File: src/rtl/alu_operand_loader.sv
// Serial operand loader: shifts A, B and opcode in MSB-first, then holds them for the ALU until op_ready.
// Optional ALU_LOADER_PARITY_EN appends an even-parity bit to each 8-bit operand field.
module alu_operand_loader (
    input  logic       clk,
    input  logic       reset,
    input  logic       start,
    input  logic       abort,
    input  logic       bit_in,
    input  logic       bit_valid,
    input  logic       op_ready,
    output logic [7:0] a_out,
    output logic [7:0] b_out,
    output logic [2:0] op_out,
    output logic       op_valid,
    output logic       busy,
    output logic       err,
    output logic [2:0] state_out
);

    typedef enum logic [2:0] {
        IDLE    = 3'd0,
        LOAD_A  = 3'd1,
        LOAD_B  = 3'd2,
        LOAD_OP = 3'd3,
        ISSUE   = 3'd4,
        ERR     = 3'd5
    } state_t;

`ifdef ALU_LOADER_PARITY_EN
    localparam logic [3:0] OPND_LAST = 4'd8;
`else
    localparam logic [3:0] OPND_LAST = 4'd7;
`endif
    localparam logic [3:0] OPC_LAST = 4'd2;

    state_t     state;
    state_t     state_nxt;
    logic [3:0] cnt;
    logic [7:0] sr_a;
    logic [7:0] sr_b;
    logic [2:0] sr_op;
    logic       loading;
    logic       field_last;
    logic       data_bit;
    logic       par_bad;

    assign loading    = (state == LOAD_A) || (state == LOAD_B) || (state == LOAD_OP);
    assign field_last = bit_valid && (cnt == ((state == LOAD_OP) ? OPC_LAST : OPND_LAST));
    // Position 8 of an operand field is the parity bit; it is checked, never shifted in.
    assign data_bit   = (cnt < 4'd8);

`ifdef ALU_LOADER_PARITY_EN
    assign par_bad = ^{((state == LOAD_A) ? sr_a : sr_b), bit_in};
`else
    assign par_bad = 1'b0;
`endif

    always_ff @(posedge clk) begin
        if (reset) begin
            state <= IDLE;
        end else begin
            state <= state_nxt;
        end
    end

    always_comb begin
        state_nxt = state;
        case (state)
            IDLE:    if (start) state_nxt = LOAD_A;
            LOAD_A:  if (field_last) state_nxt = par_bad ? ERR : LOAD_B;
            LOAD_B:  if (field_last) state_nxt = par_bad ? ERR : LOAD_OP;
            LOAD_OP: if (field_last) state_nxt = ISSUE;
            ISSUE:   if (op_ready) state_nxt = IDLE;
            ERR:     if (start) state_nxt = LOAD_A;
            default: state_nxt = IDLE;
        endcase
        if (abort) begin
            state_nxt = IDLE;
        end
    end

    always_comb begin
        busy      = loading;
        op_valid  = (state == ISSUE);
`ifdef ALU_LOADER_PARITY_EN
        err       = (state == ERR);
`else
        err       = 1'b0;
`endif
        state_out = state;
    end

    always_ff @(posedge clk) begin
        if (reset) begin
            cnt    <= 4'd0;
            sr_a   <= 8'd0;
            sr_b   <= 8'd0;
            sr_op  <= 3'd0;
            a_out  <= 8'd0;
            b_out  <= 8'd0;
            op_out <= 3'd0;
        end else if (abort) begin
            cnt <= 4'd0;
        end else begin
            if (((state == IDLE) || (state == ERR)) && start) begin
                cnt   <= 4'd0;
                sr_a  <= 8'd0;
                sr_b  <= 8'd0;
                sr_op <= 3'd0;
            end
            if (loading && bit_valid) begin
                cnt <= field_last ? 4'd0 : cnt + 4'd1;
                if ((state == LOAD_A) && data_bit) sr_a <= {sr_a[6:0], bit_in};
                if ((state == LOAD_B) && data_bit) sr_b <= {sr_b[6:0], bit_in};
                if (state == LOAD_OP) sr_op <= {sr_op[1:0], bit_in};
                if ((state == LOAD_OP) && field_last) begin
                    a_out  <= sr_a;
                    b_out  <= sr_b;
                    op_out <= {sr_op[1:0], bit_in};
                end
            end
        end
    end

endmodule

File: config.mk
export PLATFORM = asap7
export DESIGN_NAME = alu_operand_loader
export DESIGN_NICKNAME = d
export VERILOG_FILES = /design/src/rtl/alu_operand_loader.sv
export SDC_FILE = /design/constraint.sdc
export NUM_CORES = 1
export LEC_CHECK = 0
export BUFFER_PORTS_ARGS = -buffer_cell BUFx2_ASAP7_75t_R
export CORE_MARGIN = 0.75
export CORE_UTILIZATION = 41
export CORNER = BC
export CTS_CLUSTER_SIZE = 20
export DETAILED_ROUTE_END_ITERATION = 12
export GPL_ROUTABILITY_DRIVEN = 0
export SYNTH_ARGS = -nofsm -noshare
export SYNTH_HDL_FRONTEND = slang
export SYNTH_SLANG_ARGS = --single-unit
File: constraint.sdc
# times in ps, capacitances in fF
create_clock -name clk -period 191 [get_ports clk]
set_input_delay 19.1 -clock clk [delete_from_list [all_inputs] [get_ports clk]]
set_output_delay 19.1 -clock clk [all_outputs]
set_load 2 [all_outputs]
Word-level counts from Yosys, hierarchy flattened
Cells that the tools add are included.
{ "classes": {"add_sub_neg": 1, "mul": 0, "div": 0, "n_lt_le_gt_ge": 1, "eq_ne": 11, "shifts": 0, "n_mux": 19, "bitwise_logic": 1, "reduce_logical": 15} }
{ "op_table": {"columns": ["cell", "n"], "rows": [
  ["$mux W8", 6],
  ["$mux W3", 9],
  ["$pmux W3 S5", 1],
  ["$mux W4", 3],
  ["$ne A2 B2 Y1 const B", 4],
  ["$eq A3 B2 Y1 const B", 2],
  ["$eq A3 B3 Y1 const B", 2],
  ["$logic_and A1 B1 Y1", 6],
  ["$reduce_and A5 Y1", 1],
  ["$add A4 B1 Y4 const B", 1],
  ["$eq A4 B3 Y1", 1],
  ["$lt A4 B4 Y1 const B", 1],
  ["$reduce_or A2 Y1", 2],
  ["$eq A3 B1 Y1 const B", 1],
  ["$logic_not A3 Y1", 1],
  ["$logic_or A1 B1 Y1", 3],
  ["$reduce_and A3 Y1", 1],
  ["$ne A2 B1 Y1 const B", 1],
  ["$reduce_bool A2 Y1", 1],
  ["$not A1 Y1", 1]
]} }
{ "word_totals": {"register_bits": 45, "latchBits": 0, "ram_bits": 0, "romBits": 0, "input_bits": 7, "out_inout_bits": 25, "wordCells": 56, "mem_count": 0} }

Depth between registers and ports, before layout
Gate-level depths: netlist of the first run.
{ "depth": {"ltp_word": 6, "ltp_mapped": 8, "depth_no_buf": 5} }

Least setup slack after synthesis of the first run
Ideal clock, no wire load.
{ "synth_timing": {"kind": "register -> register", "start": "register state[2], in the netlist state_out[2]", "end": "register a_out[6]", "t_arrival_ps": 180.3, "setup_slack_ps": -4.5, "path_stages_with_launch": 8, "path_buffers": 2, "cell_sequence": "DFFHQNx1 INVx3 OR3x1 OR4x1 BUFx6f BUFx12f NAND2x1 OA211x2"} }
{ "synth_between": {"elab_chain_cells": 6} }
{ "synth_rtl": {"columns": ["item", "line", "source"], "rows": [
  ["from (decl)", "36", "state_t state;"],
  ["from (signal assigned)", "62", "state <= state_nxt;"],
  ["$eq A3 B2 Y1", "47, 48, 116", null],
  ["$mux W3", "48", "assign field_last = bit_valid && (cnt == ((state == LOAD_OP) ? OPC_LAST : OPND_LAST));"],
  ["$eq A4 B3 Y1", "48", null],
  ["$logic_and A1 B1 Y1", "48", null],
  ["$logic_and A1 B1 Y1", "116", "if ((state == LOAD_OP) && field_last) begin"],
  ["$reduce_and A3 Y1 (no source line) (*)", null, null],
  ["to (signal assigned)", "117", "a_out <= sr_a;"],
  ["to (decl)", "11", "output logic [7:0] a_out,"]
]} }
Every way passes the cells marked *; elsewhere a longest branch is shown, timed or not.
A chain may end at the register's enable or synchronous reset.

Final worst setup path of the first run
{ "layout_timing": {"start": "register state[1], in the netlist state_out[1]", "end": "register b_out[2]"} }
{ "layout_between": {"elab_chain_cells": 6} }
{ "layout_rtl": {"columns": ["item", "line", "source"], "rows": [
  ["$eq A3 B2 Y1", "47, 48, 116", null],
  ["$mux W3", "48", null],
  ["$eq A4 B3 Y1", "48", null],
  ["$logic_and A1 B1 Y1", "48", null],
  ["$logic_and A1 B1 Y1", "116", null],
  ["$reduce_and A3 Y1 (no source line) (*)", null, null],
  ["to (signal assigned)", "118", "b_out <= sr_b;"],
  ["to (decl)", "12", "output logic [7:0] b_out,"]
]} }
Marks and branches as above.

==> results.md, run 1 <==
* Run status: finished, final reports clean
* Core Area at 76.05 sq um
* Clock buffers created by TritonCTS at 5
* TritonCTS clock tree: done
* Dominant cell type by area after synthesis: DFFHQNx1
* Yosys warnings at 1
* Synth unique cells at 33
* Type of origin of the critical path: flop
* Multi-input gate area at 15.31 sq um
* Final TNS setup at 0 ps
* Routed Antenna Nets at 0
* Final nets at 307
* Antenna cell count at 0
* Worst skew pair latency at 40 ps
* Vert. Die Dim at 10.33 microns
* Setup repair after global routing missed its margin: no
* Static leakage at 0.02499 uW
* Worst path required time at 224 ps
* Top achievable clock speed at 5.406 GHz
* Reg clk slew, reported paths at 28 ps
* CTS Buffer Depth at 2
* Global-route wire length before repair at 865 microns
* DRC violations left at 0
* Final Max Slew Viols at 0
* Signal arrival time at the worst endpoint at 218 ps
* Synthesized area divided by synthesized cell count at 0.1263 sq um
* CP Cell Sequence: OR3x1, OR4x1, BUFx3, NAND2x1, OA211x2
* Final period util at 0.9684
* Cells taking the most area after synthesis: DFFHQNx1 (40%), NAND2x1 (7.4%), OA211x2 (7.3%)
* Highest ir drop seen on vdd at 0.004732 V
* Initial drt markers at 45
* CTS HTree Levels at 2
* Horizontal die dimension at 10.33 microns
* Mapped Area at 31.96 sq um
* Headroom to the max-slew limit at 0.8013
* Clock tree root driver cell: BUFx2
* Largest fanout of any net on the critical path at 14
* Number of endpoints with negative hold slack in the final report at 0
* Mean number of vias per cell at 5.803
* GRT Residual Overflow at 0
* Ratio of cells with drive above 1 in the final layout at 0.4186
* Detailed-route via count at 2118
* Vias in the first global route at 1985
* WL M2 at 217 microns
* Detail-routed net length per standard cell at 1.408 microns
* Tightest Hold Check Type: input pin to flop
* WL final at 514 microns
* Seq. cell area at 12.86 sq um
* Initial cell density of the core at 0.4202
* Crit path time final at 185.0 ps
* Area Overhead vs Synth at 18.43%
* Post-route clock skew at 3.531 ps
* Count of input and output buffers at 30
* Placed cell count at 346
* Top-level port count at 32
* Worst slew pin tran at 63.59 ps
* HPWL reported at the end of detailed placement at 374.2 microns
* Largest incremental delay on the critical path at 57 ps
* Routed length on M4 at 33 microns
* Post-layout instance count excluding filler cells at 365
* Crit path kind: flop to flop
* Number of endpoints failing setup at the final stage at 0
* Fillcell total at 412
* Number of storage elements in the synthesis netlist at 44
* Wire length on M3 at 245 microns
* Kind of end point of the critical path: flop
* Worst Slack Setup Final at 6.027 ps
* Clk sinks at 44
* Post-synthesis sequential area ratio at 0.4015
* 1st-pass router iterations at 3
* Worst setup slack before clock tree synthesis at 3.703 ps
* Power Dens Cells at 15970 nW/um^2
* Gate count after technology mapping at 253
* Proportion of netlist area held by the largest area contributor at 0.4015
* Slowest cell on the critical path: DFFHQNx2
* Number of placement rows at 32
* Overall routing resource usage at 0.05997
* Max cap viols at 0
* Post-Synthesis Net Count at 260
* Pin count of the biggest net entering global routing at 36
* Die area at 106.7 sq um
==> cell usage after synthesis <==
cell	instances
INVx1	47
NAND2x1	27
AO211x2	2
OA31x2	1
AND2x2	16
NAND3x1	1
AOI21x1	1
BUFx12f	1
INVx3	1
OR4x1	2
OAI21x1	4
INVx2	2
BUFx2	7
AND4x1	7
XNOR2x2	1
AO21x1	3
OA211x2	20
OAI22x1	14
OA21x2	12
NOR2x1	11
TIELOx1	1
AO31x2	1
AOI211x1	1
OA22x2	1
OR5x1	2
BUFx6f	1
DFFHQNx1	44
BUFx4f	2
BUFx3	5
OR3x1	7
AND3x1	5
OR2x2	1
AND5x1	2
==> kinds of logic after synthesis <==
kind of cell    count (synthesis)  synth area share
compound gates                 60            0.2404
other cells                     1          0.001369
flops                          44            0.4015
simple gates                   81            0.2318
xor+xnor                        1          0.005018
buf+inv                        66            0.1200
==> layer usage <==
layer	vias to the layer above	track usage	part of all wire
M7	-	0	0
M2	1098	0.1381	0.42
M5	0	0.02305	0.033
M1	927	-	-
M4	17	0.01948	0.064
M6	0	0	0
M3	76	0.1118	0.48
==> flip-flops by register name, summed over array words and instances (netlist names) <==
name       count
a_out          8
b_out          8
sr_a           8
sr_b           8
cnt            4
op_out         3
state_out      3
sr_op          2
==> report_power, final <==
part	internal, uW	switching, uW	leakage, uW
clock	80.7	114	0.000538
combinational	27.0	35.5	0.0171
sequential	346	1.26	0.00735
total	454	150	0.0250
==> per-stage QoR <==
step           power (uW)  hold WS, ps    util  instance area (sq um)
2_1_floorplan       404.2        15.42       -                  31.97
3_3_place_gp        416.6        34.98  0.4739                  36.04
3_5_place_dp        416.4        34.66  0.4739                  36.04
4_1_cts             602.2       0.3611  0.4870                  37.03
5_1_grt             620.5        10.82  0.4977                  37.85
6_report            604.5        12.43  0.4977                  37.85
==> cell usage in the layout (no fill, tap or decap) <==
master / count
BUFx12: 1
OA21x2: 12
TIELOx1: 1
AND5x1: 2
BUFx6f: 6
BUFx3: 17
DFFHQNx2: 2
INVx3: 2
AOI211x1: 1
INVx2: 3
OA22x2: 1
OAI21x1: 4
AO211x2: 2
XNOR2x2: 1
NOR2x1: 11
NAND2x1: 26
AND4x1: 7
OAI22x1: 14
AND2x2: 16
NAND3x1: 1
DFFHQNx1: 42
OR5x1: 2
NAND2x2: 1
OR3x1: 7
OA31x2: 1
INVx1: 46
OA211x2: 20
AOI21x1: 1
OR4x1: 2
OR2x2: 1
BUFx2: 39
AND3x1: 5
AO31x2: 1
AO21x1: 3
==> worst max-delay path, delay by kind of cell, from the launching register on <==
family	cells	cell delay [ps]
AO/OA/AOI/OAI	1	20
buffers and inverters	1	26
flip-flops	1	57
AND/OR/NAND/NOR	3	72
==> cell type report <==
type	instances	share of cell area
multi-input cells	142	0.4045
flip-flops and latches	44	0.3398
repair buffers	56	0.1260
inverters	50	0.05971
well taps	64	0.04931
clock buffers	7	0.01772
clock inverters	1	0.001926
tie cells	1	0.001156
==> worst paths after layout <==
kind	start	endpoint	slack (ps)	cells past startpoint
worst max-delay path	state_out[1]$_SDFFE_PP0P_	b_out[2]$_SDFFE_PP0P_	6	5
worst min-delay path	reset	sr_op[1]$_SDFFE_PP0N_	12	4
worst max register to register	state_out[1]$_SDFFE_PP0P_	b_out[2]$_SDFFE_PP0P_	6	5
worst min register to register	sr_b[7]$_SDFFE_PP0N_	sr_b[7]$_SDFFE_PP0N_	49	2
==> repair_timing <==
| action | CTS | global route |
|---|---|---|
| endpoints found under the setup margin | 1 | 9 |
| setup buffers | 1 | 7 |
| pin swaps | 0 | 2 |
| cloned | 0 | 0 |
| hold buffers | 2 | 1 |
| endpoints found under the hold margin | 2 | 1 |
| resized for setup | 1 | 2 |
Note: power is estimated with default switching activity, not from simulation.
==> run 2, diff against run 1 <==
--- a/config.mk
+++ b/config.mk
@@ -9,7 +9,7 @@
 export CORE_MARGIN = 0.75
 export CORE_UTILIZATION = 41
 export CORNER = BC
-export CTS_CLUSTER_SIZE = 20
+export CTS_BUF_LIST = BUFx16f_ASAP7_75t_R
 export DETAILED_ROUTE_END_ITERATION = 12
 export GPL_ROUTABILITY_DRIVEN = 0
 export SYNTH_ARGS = -nofsm -noshare
==> run 2 against run 1 <==
  * Clock power grew 97%
  * Register-to-register slack is essentially flat
  * First-iteration DRC count grew 8.9%
  * Die area is the same
  * Global-route usage is essentially flat
  * Final area grew 0.15%
  * Final cell count shrank 2.7%
  * Wire length shrank 3.3%
  * Count of clock-buffer cells in the layout shrank 2
  * Hold slack lost 12 ps
  * Sequential share of layout area shrank 0.091 points
  * Clock skew shrank 1.6 ps
==> results.md, run 2 (synthesis gave the netlist of run 1 again) <==
* Run status: finished, final reports clean
* Tightest Hold Check Type: input pin to flop
* Worst slew pin tran at 63.49 ps
* Final period util at 0.9696
* Worst flop-to-flop path startpoint: state_out[2]$_SDFFE_PP0P_
* Pin count of the biggest net entering global routing at 36
* TritonCTS clock tree: done
* HPWL reported at the end of detailed placement at 374.2 microns
* Crit path kind: flop to flop
* Number of cells on the worst hold path at 2
* Crit path time final at 185.2 ps
* Clock buffers created by TritonCTS at 5
* Largest fanout of any net on the critical path at 13
* Worst reg2reg setup slack at 6 ps
* Worst skew pair latency at 32 ps
* Most frequent cells in the layout: INVx1 (48), DFFHQNx1 (43), BUFx2 (30), NAND2x1 (27), OA211x2 (20)
* Die area at 106.7 sq um
* Hold path endpoint: sr_op[1]$_SDFFE_PP0N_
* DRC violations left at 0
* Headroom to the max-slew limit at 0.8016
* Top-level port count at 32
* Post-route clock skew at 1.976 ps
* R2r endpoint: sr_a[6]$_SDFFE_PP0N_
* Power Dens Cells at 20860 nW/um^2
* Top achievable clock speed at 5.400 GHz
* CTS HTree Levels at 2
* Final nets at 297
* Vert. Die Dim at 10.33 microns
* Number of cells upsized or downsized after cts at 0
* Vias in the first global route at 1966
* Number of cells on the worst reg-to-reg path at 6
* Antenna cell count at 0
* Horizontal die dimension at 10.33 microns
* Clock tree root driver cell: BUFx16f
* Most frequent standard cell in the layout excluding fill and tap cells: INVx1
* Global-route wire length before repair at 861 microns
* Max cap viols at 0
* Kind of end point of the critical path: flop
* Worst path required time at 212 ps
* Ratio of cells with drive above 1 in the final layout at 0.3849
* GRT Residual Overflow at 0
* Signal arrival time at the worst endpoint at 207 ps
* Hold-fix buffers, CTS at 0
* Highest ir drop seen on vdd at 0.007173 V
* WL final at 497 microns
* CTS Buffer Depth at 2
* Area Overhead vs Synth at 18.61%
* Reg clk slew, reported paths at 9 ps
* Number of endpoints with negative hold slack in the final report at 0
* Count of input and output buffers at 30
* Core Area at 76.05 sq um
* Routed Antenna Nets at 0
* Setup repair after global routing missed its margin: no
* Number of placement rows at 32
* Detail-routed net length per standard cell at 1.400 microns
* Initial cell density of the core at 0.4202
* Clk sinks at 44
* Final Max Slew Viols at 0
* Number of endpoints failing setup at the final stage at 0
* Static leakage at 0.02504 uW
* Final TNS setup at 0 ps
* Mean number of vias per cell at 5.800
* Initial drt markers at 49
* Overall routing resource usage at 0.06018
* Utilization after layout at 0.4985
* Type of origin of the critical path: flop
* Detailed-route via count at 2059
* Startpoint of the most critical hold path: reset
* 1st-pass router iterations at 4
## run 2: cell count changes in the layout (fill, tap and decap cells not counted)
cell,delta
BUFx6f,-1
INVx1,+2
DFFHQNx2,-1
NAND2x1,+1
BUFx3,-6
BUFx16f,+5
BUFx2,-9
NAND2x2,-1
DFFHQNx1,+1
BUFx12,-1
## run 2: power by group
part	internal, uW	switching (uW)
clock	244	139
combinational	21.9	33.6
sequential	352	1.17
## run 2: area by class of cell
| type | count | area [sq um] |
|---|---|---|
| Clock buffer | 5 | 1.604 |
| Clock inverter | 3 | 0.1750 |
| Fill cell | 407 | 38.14 |
| Inverter | 50 | 2.245 |
| Multi-Input combinational cell | 142 | 15.25 |
| Sequential cell | 44 | 12.85 |
| Tap cell | 64 | 1.866 |
| Tie cell | 1 | 0.04374 |
| Timing Repair Buffer | 46 | 3.878 |
## run 2: layer usage
layer	vias to the layer above	GRT usage	wire [microns]
M1	907	-	-
M2	1064	0.1392	212
M3	70	0.1093	234
M4	18	0.02172	32
M5	0	0.02422	17
M6	0	0	0
M7	-	0	0
## run 2: how the worst max path moves through the flow
stage,startpoint,end,slack [ps]
finish,state_out[2]$_SDFFE_PP0P_,sr_a[6]$_SDFFE_PP0N_,6
global route,state_out[2]$_SDFFE_PP0P_,sr_a[2]$_SDFFE_PP0N_,0.03
CTS,state_out[0]$_SDFFE_PP0P_,busy,3
detailed placement,state_out[0]$_SDFFE_PP0P_,cnt[1]$_SDFFE_PP0P_,4
global placement,state_out[2]$_SDFFE_PP0P_,sr_a[2]$_SDFFE_PP0N_,4
floorplan,state_out[2]$_SDFFE_PP0P_,a_out[6]$_SDFFE_PP0P_,1
## run 2: metrics by stage
step	total power, uW	area, sq um	std cells	hold WS [ps]	setup slack [ps]
6_report	790.8	37.91	355	0.7317	5.804
5_1_grt	808.0	37.91	355	0.1878	0.02888
4_1_cts	795.1	37.82	354	0.3788	2.706
3_5_place_dp	416.4	36.04	346	34.66	3.703
3_3_place_gp	416.6	36.04	346	34.98	4.473
2_1_floorplan	404.2	31.97	253	15.42	1.018
## run 2: worst max-delay path, cell delays in order, from the launching register on
cell      delay, ps
DFFHQNx2         46
BUFx6f           21
NAND2x1          15
OR5x1            27
OAI21x1          28
OAI22x1          16
AND2x2           18
## run 2: repair_timing
| item | in CTS | in global routing |
|---|---|---|
| endpoints found under the hold margin | 0 | 0 |
| setup buffers | 0 | 1 |
| setup endpoints to repair | 0 | 1 |
==> run 3, diff against run 2 <==
--- a/config.mk
+++ b/config.mk
@@ -12,6 +12,7 @@
 export CTS_BUF_LIST = BUFx16f_ASAP7_75t_R
 export DETAILED_ROUTE_END_ITERATION = 12
 export GPL_ROUTABILITY_DRIVEN = 0
+export HOLD_SLACK_MARGIN = 2.0
 export SYNTH_ARGS = -nofsm -noshare
 export SYNTH_HDL_FRONTEND = slang
 export SYNTH_SLANG_ARGS = --single-unit
==> run 3 against run 2 <==
  * Worst setup slack is essentially flat
  * Largest cell class unchanged
  * Flip-flop and latch count is the same
  * Final area grew 0.19%
==> results.md, run 3 (synthesis gave the netlist of run 1 again) <==
* Top achievable clock speed at 5.400 GHz
* Worst slew pin tran at 63.49 ps
* 1st-pass router iterations at 4
* CP Cell Sequence: BUFx6f, NAND2x1, OR5x1, OAI21x1, OAI22x1, AND2x2
* WL M2 at 213 microns
* Global-route wire length before repair at 861 microns
* Max cap viols at 0
* CTS HTree Levels at 2
* Most frequent standard cell in the layout excluding fill and tap cells: INVx1
* Fraction of power consumed by combinational cells at 0.071
* Routed Antenna Nets at 0
* Signal arrival time at the worst endpoint at 207 ps
* DRC violations left at 0
* Initial drt markers at 45
* Post-layout instance count excluding filler cells at 356
* Final period util at 0.9695
* Vert. Die Dim at 10.33 microns
* Power Dens Cells at 20830 nW/um^2
* Clock buffers created by TritonCTS at 5
* TritonCTS clock tree: done
* Critical path buffer and inverter count at 1
* Antenna cell count at 0
* Worst skew pair latency at 32 ps
* Design area at 37.98 sq um
* Number of endpoints with negative hold slack in the final report at 0
* Detail-routed net length per standard cell at 1.396 microns
* Final nets at 298
* WL final at 497 microns
* Slowest cell on the critical path: DFFHQNx2
* Vias in the first global route at 1966
* Number of cells upsized or downsized after cts at 0
* Worst path required time at 212 ps
* Kind of end point of the critical path: flop
* Pwr Total at 791.1 uW
* Ratio of cells with drive above 1 in the final layout at 0.3870
* Mean number of vias per cell at 5.792
* Initial cell density of the core at 0.4202
* Largest fanout of any net on the critical path at 13
* Utilization after layout at 0.4994
* Count of input and output buffers at 30
* Clk sinks at 44
* Reg clk slew, reported paths at 9 ps
* Clk pwr share at 0.483
* Headroom to the max-slew limit at 0.8016
* Highest ir drop seen on vdd at 0.007173 V
* Detailed-route via count at 2062
* Area Overhead vs Synth at 18.84%
* Type of origin of the critical path: flop
* Final TNS setup at 0 ps
* Crit path kind: flop to flop
* Setup repair after global routing missed its margin: no
* Core Area at 76.05 sq um
* Highest metal layer used by the detailed router: M5
* Pin count of the biggest net entering global routing at 36
* Die area at 106.7 sq um
* Final Max Slew Viols at 0
* Net switching power figure at 173.7 uW
* Most frequent cells in the layout: INVx1 (48), DFFHQNx1 (43), BUFx2 (31), NAND2x1 (27), OA211x2 (20)
* Horizontal die dimension at 10.33 microns
* Number of endpoints failing setup at the final stage at 0
* Switching fraction of total power at 0.2195
* Cell internal pwr at 617.4 uW
* Clock tree root driver cell: BUFx16f
* Overall routing resource usage at 0.06018
* Number of placement rows at 32
* Placed cell count at 346
* Largest delay contributor family on the critical path: simple AND/OR/NAND/NOR gates
* Sequential share of power at 0.446
* Run status: finished, final reports clean
* Crit path time final at 185.2 ps
* Static leakage at 0.02508 uW
* Tightest Hold Check Type: input pin to flop
* Post-route clock skew at 1.971 ps
* Top-level port count at 32
* CTS Buffer Depth at 2
* Largest incremental delay on the critical path at 46 ps
* HPWL reported at the end of detailed placement at 374.2 microns
* Wire length on M3 at 233 microns
* GRT Residual Overflow at 0
* Placement-stage cell area at 36.04 sq um
* Routed length on M4 at 32 microns
[run 3: worst paths after layout]
check | depth (start not counted) | end | slack (ps) | from
max | 6 | sr_a[6]$_SDFFE_PP0N_ | 6 | state_out[2]$_SDFFE_PP0P_
min | 3 | sr_op[1]$_SDFFE_PP0N_ | 12 | reset
max reg2reg | 6 | sr_a[6]$_SDFFE_PP0N_ | 6 | state_out[2]$_SDFFE_PP0P_
min reg2reg | 2 | sr_b[7]$_SDFFE_PP0N_ | 48 | sr_b[7]$_SDFFE_PP0N_
[run 3: cell type report]
type | instances | area, sq um
fill | 405 | 38.07
multi-input combinational | 142 | 15.25
sequential | 44 | 12.85
timing repair buffer | 47 | 3.951
inverter | 50 | 2.245
tap | 64 | 1.866
clock buffer | 5 | 1.604
clock inverter | 3 | 0.1750
tie | 1 | 0.04374
[run 3: routing by layer]
metal | track usage | up-vias
M7 | 0 | -
M6 | 0 | 0
M3 | 0.1093 | 71
M1 | - | 909
M2 | 0.1392 | 1064
M5 | 0.02422 | 0
M4 | 0.02172 | 18
[run 3: metrics by stage]
stage	hold WS [ps]	worst slack [ps]
finish	12.00	5.823
floorplan	15.42	1.018
global route	10.39	0.02888
global placement	34.98	4.473
detailed placement	34.66	3.703
CTS	11.63	2.706
[run 3: repair_timing]
| action | 4_1_cts | 5_1_grt |
|---|---|---|
| setup buffers | 0 | 1 |
| endpoints found under the setup margin | 0 | 1 |
| endpoints found under the hold margin | 2 | 0 |
| hold buffers | 1 | 0 |
[run 3: worst register-to-register path: stages (launching register included)]
cell and delay [ps]:
DFFHQNx2 46, BUFx6f 21, NAND2x1 16, OR5x1 27
OAI21x1 29, OAI22x1 18, AND2x2 18
[run 3: power by group through the flow]
stage / Clock, uW / Combinational, uW / Sequential (uW)
floorplan: 0 / 43.4 / 361
global placement: 0 / 54.8 / 362
global route: 398 / 58.7 / 352
detailed placement: 0 / 54.6 / 362
finish: 382 / 55.9 / 353
CTS: 387 / 55.2 / 353
